[src/rtl/pulse_mon_pkg.sv]
// pulse_mon_pkg: shared constants for the tick generator/monitor pair.
// State encodings, error counter sizing and default timing.
package pulse_mon_pkg;

  typedef enum logic [1:0] {
    ST_IDLE = 2'd0,
    ST_WAIT = 2'd1,
    ST_MEAS = 2'd2
  } mon_state_t;

  localparam int ERR_CNT_W = 8;
  localparam logic [ERR_CNT_W-1:0] ERR_SAT = '1;

  localparam int DEF_EXPECTED = 1000;
  localparam int DEF_TOLERANCE = 10;
  localparam int DEF_TIMEOUT = 2000;

endpackage

[src/rtl/pulse_edge_detect.sv]
// pulse_edge_detect: rising-edge detector for the tick line.
// History resets high so a line already high gives no edge.
module pulse_edge_detect (
  input  logic i_clk,
  input  logic i_rst,
  input  logic i_pulse,
  output logic o_rise
);

  logic r_pulse_d;

  // Track the previous sample of the tick line every cycle.
  always_ff @(posedge i_clk or posedge i_rst) begin
    if (i_rst) r_pulse_d <= 1'b1;
    else       r_pulse_d <= i_pulse;
  end

  assign o_rise = i_pulse & ~r_pulse_d;

endmodule

[src/rtl/pulse_interval_monitor.sv]
// pulse_interval_monitor: measures cycles between tick edges,
// flags out-of-tolerance intervals and missing ticks.
module pulse_interval_monitor
  import pulse_mon_pkg::*;
#(
  parameter int EXPECTED_INTERVAL = DEF_EXPECTED,
  parameter int TOLERANCE         = DEF_TOLERANCE,
  parameter int TIMEOUT           = DEF_TIMEOUT,
  parameter int CNT_W             = 16
) (
  input  logic                 i_clk,
  input  logic                 i_rst,
  input  logic                 i_en,
  input  logic                 i_clr,
  input  logic                 i_pulse_in,
  output logic [CNT_W-1:0]     o_interval,
  output logic                 o_meas_valid,
  output logic                 o_in_range,
  output logic                 o_timeout,
  output logic [ERR_CNT_W-1:0] o_err_count,
  output logic [15:0]          o_pulse_count
);

  localparam logic [CNT_W-1:0] LP_LO  =
    CNT_W'(EXPECTED_INTERVAL - TOLERANCE);
  localparam logic [CNT_W-1:0] LP_HI  =
    CNT_W'(EXPECTED_INTERVAL + TOLERANCE);
  localparam logic [CNT_W-1:0] LP_TMO = CNT_W'(TIMEOUT);

  mon_state_t r_state;
  mon_state_t w_state_nxt;

  logic [CNT_W-1:0]     r_cnt;
  logic [CNT_W-1:0]     w_cnt_inc;
  logic                 w_rise;
  logic                 w_meas;
  logic                 w_tmo;
  logic                 w_in_rng;
  logic                 w_pulse_evt;
  logic                 w_err_evt;
  logic                 w_cnt_run;
  logic [CNT_W-1:0]     r_interval;
  logic                 r_meas;
  logic                 r_in_range;
  logic                 r_tmo;
  logic [ERR_CNT_W-1:0] r_err;
  logic [15:0]          r_pcnt;

  pulse_edge_detect u_edge (
    .i_clk   (i_clk),
    .i_rst   (i_rst),
    .i_pulse (i_pulse_in),
    .o_rise  (w_rise)
  );

  assign w_cnt_inc = r_cnt + CNT_W'(1);

  // State register.
  always_ff @(posedge i_clk or posedge i_rst) begin
    if (i_rst) r_state <= ST_IDLE;
    else       r_state <= w_state_nxt;
  end

  // Next state: disable wins, timeout only when no edge arrives.
  always_comb begin
    w_state_nxt = r_state;
    if (!i_en) begin
      w_state_nxt = ST_IDLE;
    end else begin
      unique case (r_state)
        ST_IDLE: w_state_nxt = ST_WAIT;
        ST_WAIT: if (w_rise) w_state_nxt = ST_MEAS;
        ST_MEAS:
          if (!w_rise && w_cnt_inc == LP_TMO)
            w_state_nxt = ST_WAIT;
        default: w_state_nxt = ST_IDLE;
      endcase
    end
  end

  // Per-cycle events feeding the registered outputs.
  always_comb begin
    w_meas      = i_en && (r_state == ST_MEAS) && w_rise;
    w_tmo       = i_en && (r_state == ST_MEAS) && !w_rise
                  && (w_cnt_inc == LP_TMO);
    w_in_rng    = (w_cnt_inc >= LP_LO) && (w_cnt_inc <= LP_HI);
    w_pulse_evt = i_en && w_rise
                  && (r_state == ST_WAIT || r_state == ST_MEAS);
    w_err_evt   = (w_meas && !w_in_rng) || w_tmo;
    w_cnt_run   = i_en && (r_state == ST_MEAS) && !w_meas && !w_tmo;
  end

  // Interval counter, strobes, held results and event counters.
  always_ff @(posedge i_clk or posedge i_rst) begin
    if (i_rst) begin
      r_cnt      <= '0;
      r_interval <= '0;
      r_meas     <= 1'b0;
      r_in_range <= 1'b0;
      r_tmo      <= 1'b0;
      r_err      <= '0;
      r_pcnt     <= '0;
    end else begin
      r_cnt  <= w_cnt_run ? w_cnt_inc : '0;
      r_meas <= w_meas;
      r_tmo  <= w_tmo;
      if (w_meas) begin
        r_interval <= w_cnt_inc;
        r_in_range <= w_in_rng;
      end
      if (i_clr) begin
        r_err  <= '0;
        r_pcnt <= '0;
      end else begin
        if (w_err_evt && r_err != ERR_SAT) r_err <= r_err + 1'b1;
        if (w_pulse_evt) r_pcnt <= r_pcnt + 16'd1;
      end
    end
  end

  assign o_interval    = r_interval;
  assign o_meas_valid  = r_meas;
  assign o_in_range    = r_in_range;
  assign o_timeout     = r_tmo;
  assign o_err_count   = r_err;
  assign o_pulse_count = r_pcnt;

endmodule

[config.mk]
export PLATFORM = ihp-sg13g2
export DESIGN_NAME = pulse_interval_monitor
export DESIGN_NICKNAME = d
export VERILOG_FILES = /design/src/rtl/pulse_mon_pkg.sv /design/src/rtl/pulse_edge_detect.sv /design/src/rtl/pulse_interval_monitor.sv
export SDC_FILE = /design/constraint.sdc
export NUM_CORES = 1
export LEC_CHECK = 0
export BUFFER_PORTS_ARGS = -buffer_cell sg13g2_buf_2
export CAP_MARGIN = 40
export CORE_MARGIN = 24
export CORE_UTILIZATION = 51
export DETAILED_ROUTE_END_ITERATION = 7
export GPL_ROUTABILITY_DRIVEN = 0
export GPL_TIMING_DRIVEN = 0
export PLACE_DENSITY = 0.76
export SYNTH_ARGS = -nofsm -noshare
export SYNTH_HDL_FRONTEND = slang
export SYNTH_HIERARCHICAL = 1
export SYNTH_SLANG_ARGS = --single-unit
[constraint.sdc]
create_clock -name i_clk -period 1.53 [get_ports i_clk]
set_input_delay 0.306 -clock i_clk [delete_from_list [all_inputs] [get_ports i_clk]]
set_output_delay 0.306 -clock i_clk [all_outputs]
set_load 0.02 [all_outputs]
After elaboration in Yosys (flattened, before gate mapping)
Index checks and enable logic that the tools add are counted.
{ "totals": {"output_inout_bits": 43, "register_bits": 62, "elab_cells": 53, "inputBits": 5} }
{ "op_classes": {"eq_ne": 6, "bitwise": 2, "n_lt_le_gt_ge": 2, "add_sub_neg": 3, "reduce_logical": 22, "muxes": 9} }
{ "op_table": {"columns": ["operator", "n"], "rows": [
  ["16-bit two-way mux", 3],
  ["16-bit by 1-bit adder with 16-bit output, second input constant", 2],
  ["16-bit by 11-bit equality test with 1-bit output, second input constant", 1],
  ["16-bit by 10-bit greater-or-equal comparator with 1-bit output, second input constant", 1],
  ["16-bit by 10-bit less-or-equal comparator with 1-bit output, second input constant", 1],
  ["8-bit two-way mux", 2],
  ["1-bit logical AND", 12],
  ["8-bit by 1-bit adder with 8-bit output, second input constant", 1],
  ["8-bit inequality test, second input constant", 1],
  ["2-bit two-way mux", 3],
  ["3-bit inequality test, second input constant", 2],
  ["2-bit one-hot mux with 3 select lines", 1],
  ["1-bit zero test", 4],
  ["2-bit nonzero test", 2],
  ["2-bit by 1-bit equality test with 1-bit output, second input constant", 1],
  ["2-bit equality test, second input constant", 1],
  ["2-bit zero test", 1],
  ["1-bit logical OR", 2],
  ["2-bit AND reduction", 1],
  ["1-bit AND", 1],
  ["1-bit NOT", 1]
]} }

Longest topological paths before layout
Gate-level depths: netlist (run 1).
{ "depth": {"word_depth": 9, "depth_mapped": 9, "mapped_depth_nobuf": 8} }

Modules after synthesis
Netlist (run 1), hierarchy kept.
{ "modules_own_cells": {"columns": ["mod", "area_each_um2", "cells_per_inst", "n_inst", "seq_area_each_um2"], "rows": [
  ["pulse_interval_monitor", 5405.1, 296, 1, 2988.3],
  ["pulse_edge_detect", 68.9, 4, 1, 49.0]
]} }

Worst setup path after synthesis (run 1)
No wires, ideal clock.
{ "synth_timing": {"path_type": "register to register", "startpoint": "register r_cnt[0]", "endpoint": "register r_err[5] (netlist: o_err_count[5])", "stages_incl_launch_ff": 8, "path_buffers": 0, "path_slack_ns": 0.029, "t_arrival_ns": 1.379, "required_time_ns": 1.408, "period_less_slack_ns": 1.501, "setup_time_ns": 0.122, "path_cell_list": "dfrbpq_1 > nand4_1 > nor4_2 > mux2_2 > and3_1 > o21ai_1 > mux2_1 > nor2b_1"} }
{ "synth_between": {"elab_chain_cells": 8, "elab_cells_between_ends": 11, "classes_between": "1 x add/sub; 2 x order compare; 1 x eq/ne; 7 x reduce/logical"} }
{ "synth_lines": {"columns": ["item", "line", "text"], "rows": [
  ["from (decl)", "pulse_interval_monitor.sv:33", "logic [CNT_W-1:0] r_cnt;"],
  ["from (signal assigned)", "pulse_interval_monitor.sv:104", "r_cnt <= w_cnt_run ? w_cnt_inc : '0;"],
  ["16-bit by 1-bit adder with 16-bit output *", "pulse_interval_monitor.sv:56", "assign w_cnt_inc = r_cnt + CNT_W'(1);"],
  ["16-bit by 10-bit greater-or-equal comparator with 1-bit output or 16-bit by 10-bit less-or-equal comparator with 1-bit output (tied branches)", "pulse_interval_monitor.sv:86", "w_in_rng = (w_cnt_inc >= LP_LO) && (w_cnt_inc <= LP_HI);"],
  ["1-bit logical AND", "pulse_interval_monitor.sv:86", null],
  ["1-bit zero test", "pulse_interval_monitor.sv:89", "w_err_evt = (w_meas && !w_in_rng) || w_tmo;"],
  ["1-bit logical AND", "pulse_interval_monitor.sv:89", null],
  ["1-bit logical OR *", "pulse_interval_monitor.sv:89", null],
  ["1-bit logical AND *", "pulse_interval_monitor.sv:115", "if (w_err_evt && r_err != ERR_SAT) r_err <= r_err + 1'b1;"],
  ["2-bit nonzero test (no source line) *", null, null],
  ["to (signal assigned)", "pulse_interval_monitor.sv:115", null],
  ["to (decl)", "pulse_interval_monitor.sv:46", "logic [ERR_CNT_W-1:0] r_err;"]
]} }
Mark *: on every way between the ends. The rest lies on a longest branch, timed or not.
A chain may end at the register's enable or synchronous reset.

Worst setup path in the final report (run 1)
{ "layout_timing": {"startpoint": "register r_cnt[3]", "endpoint": "register r_err[3] (netlist: o_err_count[3])"} }
The elaborated chain is that of the path after synthesis.

==> metrics.md, run 1 <==
| Metric | Value |
|---|---|
| Final Hold Fails | `0` |
| Die ar. | `between 20000 and 25000 um^2` |
| Worst Setup Start Kind | `flop` |
| Count of different cell masters after synthesis | `32` |
| Outcome | `complete, but fails checks` |
| Peak supply drop | `11.3 mV` |
| TritonCTS Sinks | `62` |
| Ranking of synthesized cells by area | `dfrbpq_1 55%, nor2_1 6.4%, xnor2_1 4.2%` |
| Worst-Skew Late Latency | `0.33 ns` |
| Mapped Cells | `300` |
| Router iterations before antenna repair | `4` |
| Antenna Cells | `0` |
| Die Y | `152 um` |
| FF/Latch Area | `3040 um^2` |
| Cell area after layout | `6730 um^2` |
| Finished Core Util | `roughly two thirds` |
| WP data arrival | `between 1.5 and 2 ns` |
| Synth top area share | `a little under three fifths` |
| Period minus WS final | `roughly 1.5 ns` |
| Post-CTS Hold Fix Bufs | `0` |
| I/O Buffers | `46` |
| Worst setup margin | `-0.00275 ns` |
| Placement Cell Area | `6020 um^2` |
| First-pass GRT wire length | `approximately 15000 um` |
| Dpl hpwl | `7190 um` |
| Register area share after synthesis | `55.5%` |
| Synth-to-Final Area Change | `22.9%` |
| Vias per cell | `5.86` |
| Slew Limit Fails | `0` |
| Critical path class | `flop to flop` |
| Critical path endpoint category | `flop` |
| Max-fanout violation count | `1` |
| Share of layout cells above drive strength 1 | `25.9%` |
| Row count | `26` |
| Die Wd | `152 um` |
| Max-slew headroom | `90.8%` |
| HP Class | `input port to flop` |
| H-tree levels | `4` |
| Vias | `2379` |
| Max Clock Skew | `between 0.003 and 0.004 ns` |
| Power Density | `559 nW/um^2` |
| Routed WL | `9810 um` |
| CP max FO | `8` |
| Largest net degree at the start of global routing | `17` |
| Failing checks | `max-fanout violations, negative setup slack` |
| Cell Count, Final, Fillers Out | `roughly 410` |
| Drt wl/cell | `around 24 um` |
| Core box area | `~10000 um^2` |
| Syn Nets | `about 310` |
| DRC viols | `0` |
| Tapcell Cnt | `0` |
| Top post-synthesis cells by count | `62 x dfrbpq_1, 48 x nor2_1, 19 x a21oi_1` |
| Initial Utilization | `54.0%` |
| Crit share post-route | `100%` |
| Initial antenna violation count | `0` |
| Total Routing Usage GR | `5.97%` |
| Yosys warnings | `4` |
| Remaining antenna violation count after routing | `0` |
| Remaining global-route overflow | `0` |
| Vias in the first global route | `2366` |
| Yosys reg bits | `62` |
| Top_reg_cell synth | `dfrbpq_1` |
| Syn Area/Cell | `~18 um^2` |
| Placed cells | `364` |
| Layout Nets | `roughly 410` |
| Number of setup violations in the final report | `3` |
| Max clock buf depth | `2` |
| Most instantiated library cell after synthesis | `dfrbpq_1` |
| Clock tree from TritonCTS | `done` |
| Fillers | `460` |
| IO Pins | `48` |
| MaxCap Viol Count | `0` |
| Worst Path Required | `1.74 ns` |
| CTS clk-pin slew, worst paths | `0.03 ns` |
| Syn Std Cell Area | `5470 um^2` |
| Clock root cell | `buf_4` |
| Multi-input logic area | `2280 um^2` |
| Largest area contributor in the netlist | `dfrbpq_1` |
| Fmax | `652 MHz` |
| Worst slew pin tran | `0.232 ns` |
| Pleak | `around 260 nW` |
| RSZ-0062 raised after global routing | `yes` |
| CTS Buf Count | `17` |
| DRT iter0 DRCs | `125` |
==> worst max-delay path, cell delays in order, from the launching register on <==
cell and delay, ns:
dfrbpq_2 0.19, nand4_1 0.11, buf_2 0.11, buf_8 0.08, buf_16 0.07, buf_1 0.07
o21ai_1 0.12, a21oi_2 0.12, buf_1 0.09, nand3_1 0.05, a21oi_2 0.09, buf_8 0.10
or3_1 0.14, a21oi_2 0.07
==> through the flow <==
step	total power [mW]	setup WS, ns	TNS [ns]	hold WS, ns
floorplan	2.46	0.0290	0	0.307
global placement	2.55	-0.184	-3.01	0.290
detailed placement	2.56	-0.409	-6.94	0.292
CTS	3.79	0.00471	0	0.0778
global route	3.89	-0.0961	-0.542	0.0622
finish	3.76	-0.00275	-0.00654	0.0879
==> path summary, 6_finish.rpt <==
| check | start | end | slack [ns] | cells past startpoint |
|---|---|---|---|---|
| max | r_cnt[3] | o_err_count[3] | -0.003 | 13 |
| min | i_pulse_in | u_edge/r_pulse_d | 0.09 | 2 |
| max reg2reg | r_cnt[3] | o_err_count[3] | -0.003 | 13 |
| min reg2reg | o_interval[14] | o_interval[14] | 0.30 | 2 |
| max in group asynchronous | i_rst | r_cnt[0] | 0.61 | 5 |
| min in group asynchronous | i_rst | u_edge/r_pulse_d | 0.18 | 2 |
==> timing repair <==
action	in CTS	in global routing
pin swaps	6	11
cloned	0	0
endpoints found under the setup margin	28	23
resized for setup	13	10
setup buffers	11	12
==> sequential cells by signal (all words and copies together), names as in the netlist <==
| name | cells |
|---|---|
| o_err_count | 8 |
| o_timeout | 1 |
| r_cnt | 16 |
| u_edge/r_pulse_d | 1 |
| o_meas_valid | 1 |
| o_interval | 16 |
| r_state | 2 |
| o_pulse_count | 16 |
| o_in_range | 1 |
==> cell usage in the layout (no fill, tap or decap), types with 3 or more instances in the layout <==
cell and count:
a21oi_1 17, a21oi_2 8, and2_1 6, and3_1 5
buf_1 42, buf_16 3, buf_2 49, buf_8 18
dfrbpq_1 58, dfrbpq_2 4, inv_1 11, nand2_1 16
nand3_1 14, nand4_1 10, nor2_1 48, nor2_2 10
nor2b_1 5, nor3_1 4, o21ai_1 13, or2_1 3
or3_1 8, xnor2_1 16, xor2_1 16
==> metal layers <==
layer	up-vias	track usage (%)	wire, um	share of wire, %
Metal5	-	0	0	0
Metal4	0	0.0966	305	3.1
Metal3	51	9.50	4240	43
Metal2	1050	14.9	5260	54
Metal1	1278	-	-	-
==> area by class of cell <==
cell class | count | share of cell area, %
flip-flops and latches | 62 | 45.2
clock buffers | 17 | 5.82
clock inverters | 2 | 0.162
multi-input cells | 218 | 33.9
inverters | 10 | 0.836
plain buffers | 10 | 2.00
repair buffers | 87 | 12.1
==> report_power, final <==
part           switching, mW  internal (mW)
sequential            0.0266           2.30
combinational          0.130         0.0789
clock                  0.434          0.790
total                  0.590           3.17
==> cell families (layout without fill, tap and decap cells) <==
logic type | Yosys count | count (layout) | synth area share (%)
AO/OA/AOI/OAI | 39 | 39 | 7.16
XOR/XNOR | 32 | 32 | 8.49
buffers and inverters | 20 | 126 | 3.28
flip-flops | 62 | 62 | 55.5
multiplexers | 4 | 4 | 1.39
AND/OR/NAND/NOR | 143 | 143 | 24.2
(Power assumes the default switching activity.)
==> inputs of run 2 (changes only) <==
CORE_UTILIZATION = 52   (was 51)
CTS_BUF_LIST = sg13g2_buf_4 sg13g2_buf_8   (was not set)
PLACE_DENSITY = 0.78   (was 0.76)
==> run 2 against run 1 <==
Net effect:
- the run ends with max-fanout violations unresolved
- final cell count shrank 0.99%
- final area decreased by 1.6%
- flip-flop and latch count stayed put
- via count up 0.34%
- fmax is 1.6% higher
- utilization down 0.44 points
- first-iteration DRC count is 18% higher
- sequential share of layout area up 0.76 points
- count of clock-buffer cells in the layout unchanged
- clock skew rose by 0.0024 ns
- highest routed layer is now Metal5
==> metrics.md, run 2 (synthesis gave the netlist of run 1 again) <==
| Metric | Value |
|---|---|
| Power Density | `568 nW/um^2` |
| Row count | `26` |
| Remaining global-route overflow | `0` |
| Die Y | `151 um` |
| CP Capture Point | `o_err_count[2]` |
| Vias per cell | `5.94` |
| Total Routing Usage GR | `~6.4%` |
| Max clock buf depth | `2` |
| Max Clock Skew | `around 0.0058 ns` |
| Initial Utilization | `54.5%` |
| Worst min-delay path startpoint | `i_pulse_in` |
| CP Buf/Inv Count | `3` |
| Final Hold Fails | `0` |
| Cell area after layout | `6620 um^2` |
| WP data arrival | `approximately 1.7 ns` |
| Multi-input logic area | `2270 um^2` |
| Clock root cell | `buf_4` |
| Clock tree from TritonCTS | `done` |
| FF/Latch Area | `3050 um^2` |
| Die Wd | `around 150 um` |
| Drt wl/cell | `25.2 um` |
| TritonCTS Sinks | `62` |
| Dpl hpwl | `~7400 um` |
| Placed cells | `364` |
| R2R cell count | `10` |
| Vias in the first global route | `2472` |
| DRT iter0 DRCs | `about 150` |
| Fmax | `663 MHz` |
| Most common cell after layout, fill and taps aside | `dfrbpq_1` |
| IO Pins | `48` |
| Synth-to-Final Area Change | `21.0%` |
| HP Class | `input port to flop` |
| Placement Cell Area | `6020 um^2` |
| Top layer in use | `Metal5` |
| RSZ-0062 raised after global routing | `yes` |
| Layout Nets | `407` |
| R2r setup slk | `0.02 ns` |
| WL Metal4 | `483 um` |
| Final Power | `approximately 3.8 mW` |
| FF-to-FF End | `o_err_count[2]` |
| Core box area | `10000 um^2` |
| Cell repeated most along the worst path | `a21oi_2` |
| MaxCap Viol Count | `0` |
| Number of setup violations in the final report | `0` |
| Routed WL | `10100 um` |
| Largest net degree at the start of global routing | `17` |
| H-tree levels | `4` |
| Slew Limit Fails | `0` |
| Cell family with most CP delay | `simple AND/OR/NAND/NOR gates` |
| Share of layout cells above drive strength 1 | `25.9%` |
| Worst Path Required | `1.74 ns` |
| Fillers | `495` |
| Max-fanout violation count | `1` |
| Die ar. | `22700 um^2` |
| Antenna Cells | `0` |
| Post-CTS Hold Fix Bufs | `0` |
| Router iterations before antenna repair | `4` |
| Vias | `2387` |
| Metal2 Wirelength | `approximately 5400 um` |
| CTS Buf Count | `17` |
| Crit path cell chain | `nand4_1 > buf_2 > buf_1 > or4_2 > a21oi_2 > and4_1 > a21oi_2 > buf_8 > or3_1 > a21oi_2` |
| Initial antenna violation count | `0` |
| DRC viols | `0` |
| Max-slew headroom | `88.8%` |
| Number of cells on the critical path | `10` |
| I/O Buffers | `46` |
| Pleak | `251 nW` |
| Crit path launch | `r_cnt[2]` |
| First-pass GRT wire length | `15600 um` |
| Remaining antenna violation count after routing | `0` |
| CP max FO | `8` |
| Critical path class | `flop to flop` |
| Peak supply drop | `5.29 mV` |
| Failing checks | `max-fanout violations` |
| Outcome | `complete, but fails checks` |
| Critical path endpoint category | `flop` |
| Most frequent cells in the layout | `57 x dfrbpq_1, 50 x buf_2, 48 x nor2_1` |
| CP max stage cell | `or4_2` |
| Critical R2R Launch | `r_cnt[2]` |
| Metal3 WL | `4270 um` |
| CTS clk-pin slew, worst paths | `0.03 ns` |
| Worst Setup Start Kind | `flop` |
| Cell Count, Final, Fillers Out | `402` |
| Fin Setup TNS | `0 ns` |
| Tapcell Cnt | `0` |
| Worst-Skew Late Latency | `0.33 ns` |
| Critical Path Max Stage Delay | `0.25 ns` |
| Crit share post-route | `between 90 and 100%` |
| Period minus WS final | `1.51 ns` |
| Setup WS pre-CTS | `-0.448 ns` |
| Worst slew pin tran | `0.282 ns` |
| Worst setup margin | `between 0.02 and 0.025 ns` |
## run 2: through the flow
step / utilization [%] / hold slack, ns
finish: 65.9 / 0.0902
global route: 65.9 / 0.0656
floorplan: - / 0.307
CTS: 65.6 / 0.0754
detailed placement: 59.9 / 0.293
global placement: 58.6 / 0.291
## run 2: what timing repair did
| item | 4_1_cts | 5_1_grt |
|---|---|---|
| gates resized for setup | 15 | 6 |
| setup endpoints to repair | 29 | 17 |
| setup buffers | 16 | 6 |
| pin swaps | 10 | 18 |
## run 2: area by class of cell
type / instances / area share [%]
Clock buffer: 17 / 5.92
Clock inverter: 2 / 0.164
Multi-Input combinational cell: 218 / 34.2
Sequential cell: 62 / 46.0
Buffer: 9 / 1.67
Timing Repair Buffer: 84 / 11.2
Inverter: 10 / 0.849
## run 2: metal layers
layer | track usage [%] | vias up
Metal5 | 0 | -
Metal4 | 0.288 | 3
Metal3 | 10.1 | 67
Metal2 | 15.8 | 1043
Metal1 | - | 1274
## run 2: worst min path at each step
stage,slack [ns],end,cells after the start
floorplan,0.31,r_cnt[0],1
global placement,0.29,o_interval[9],2
CTS,0.08,u_edge/r_pulse_d,2
finish,0.09,u_edge/r_pulse_d,2
detailed placement,0.29,o_interval[11],2
global route,0.07,u_edge/r_pulse_d,2
## run 2: worst reg2reg max path, stage delays in order, from the launching register on
cell and delay, ns:
dfrbpq_2 0.18, nand4_1 0.14, buf_2 0.11, buf_1 0.08, or4_2 0.25, a21oi_2 0.09
and4_1 0.18, a21oi_2 0.05, buf_8 0.10, or3_1 0.14, a21oi_2 0.07
## run 2: power by group
group          internal, mW  switching (mW)  total [mW]
logic                0.0782           0.125       0.204
clock network         0.790           0.439        1.23
registers              2.30          0.0256        2.33
total                  3.17           0.590        3.76
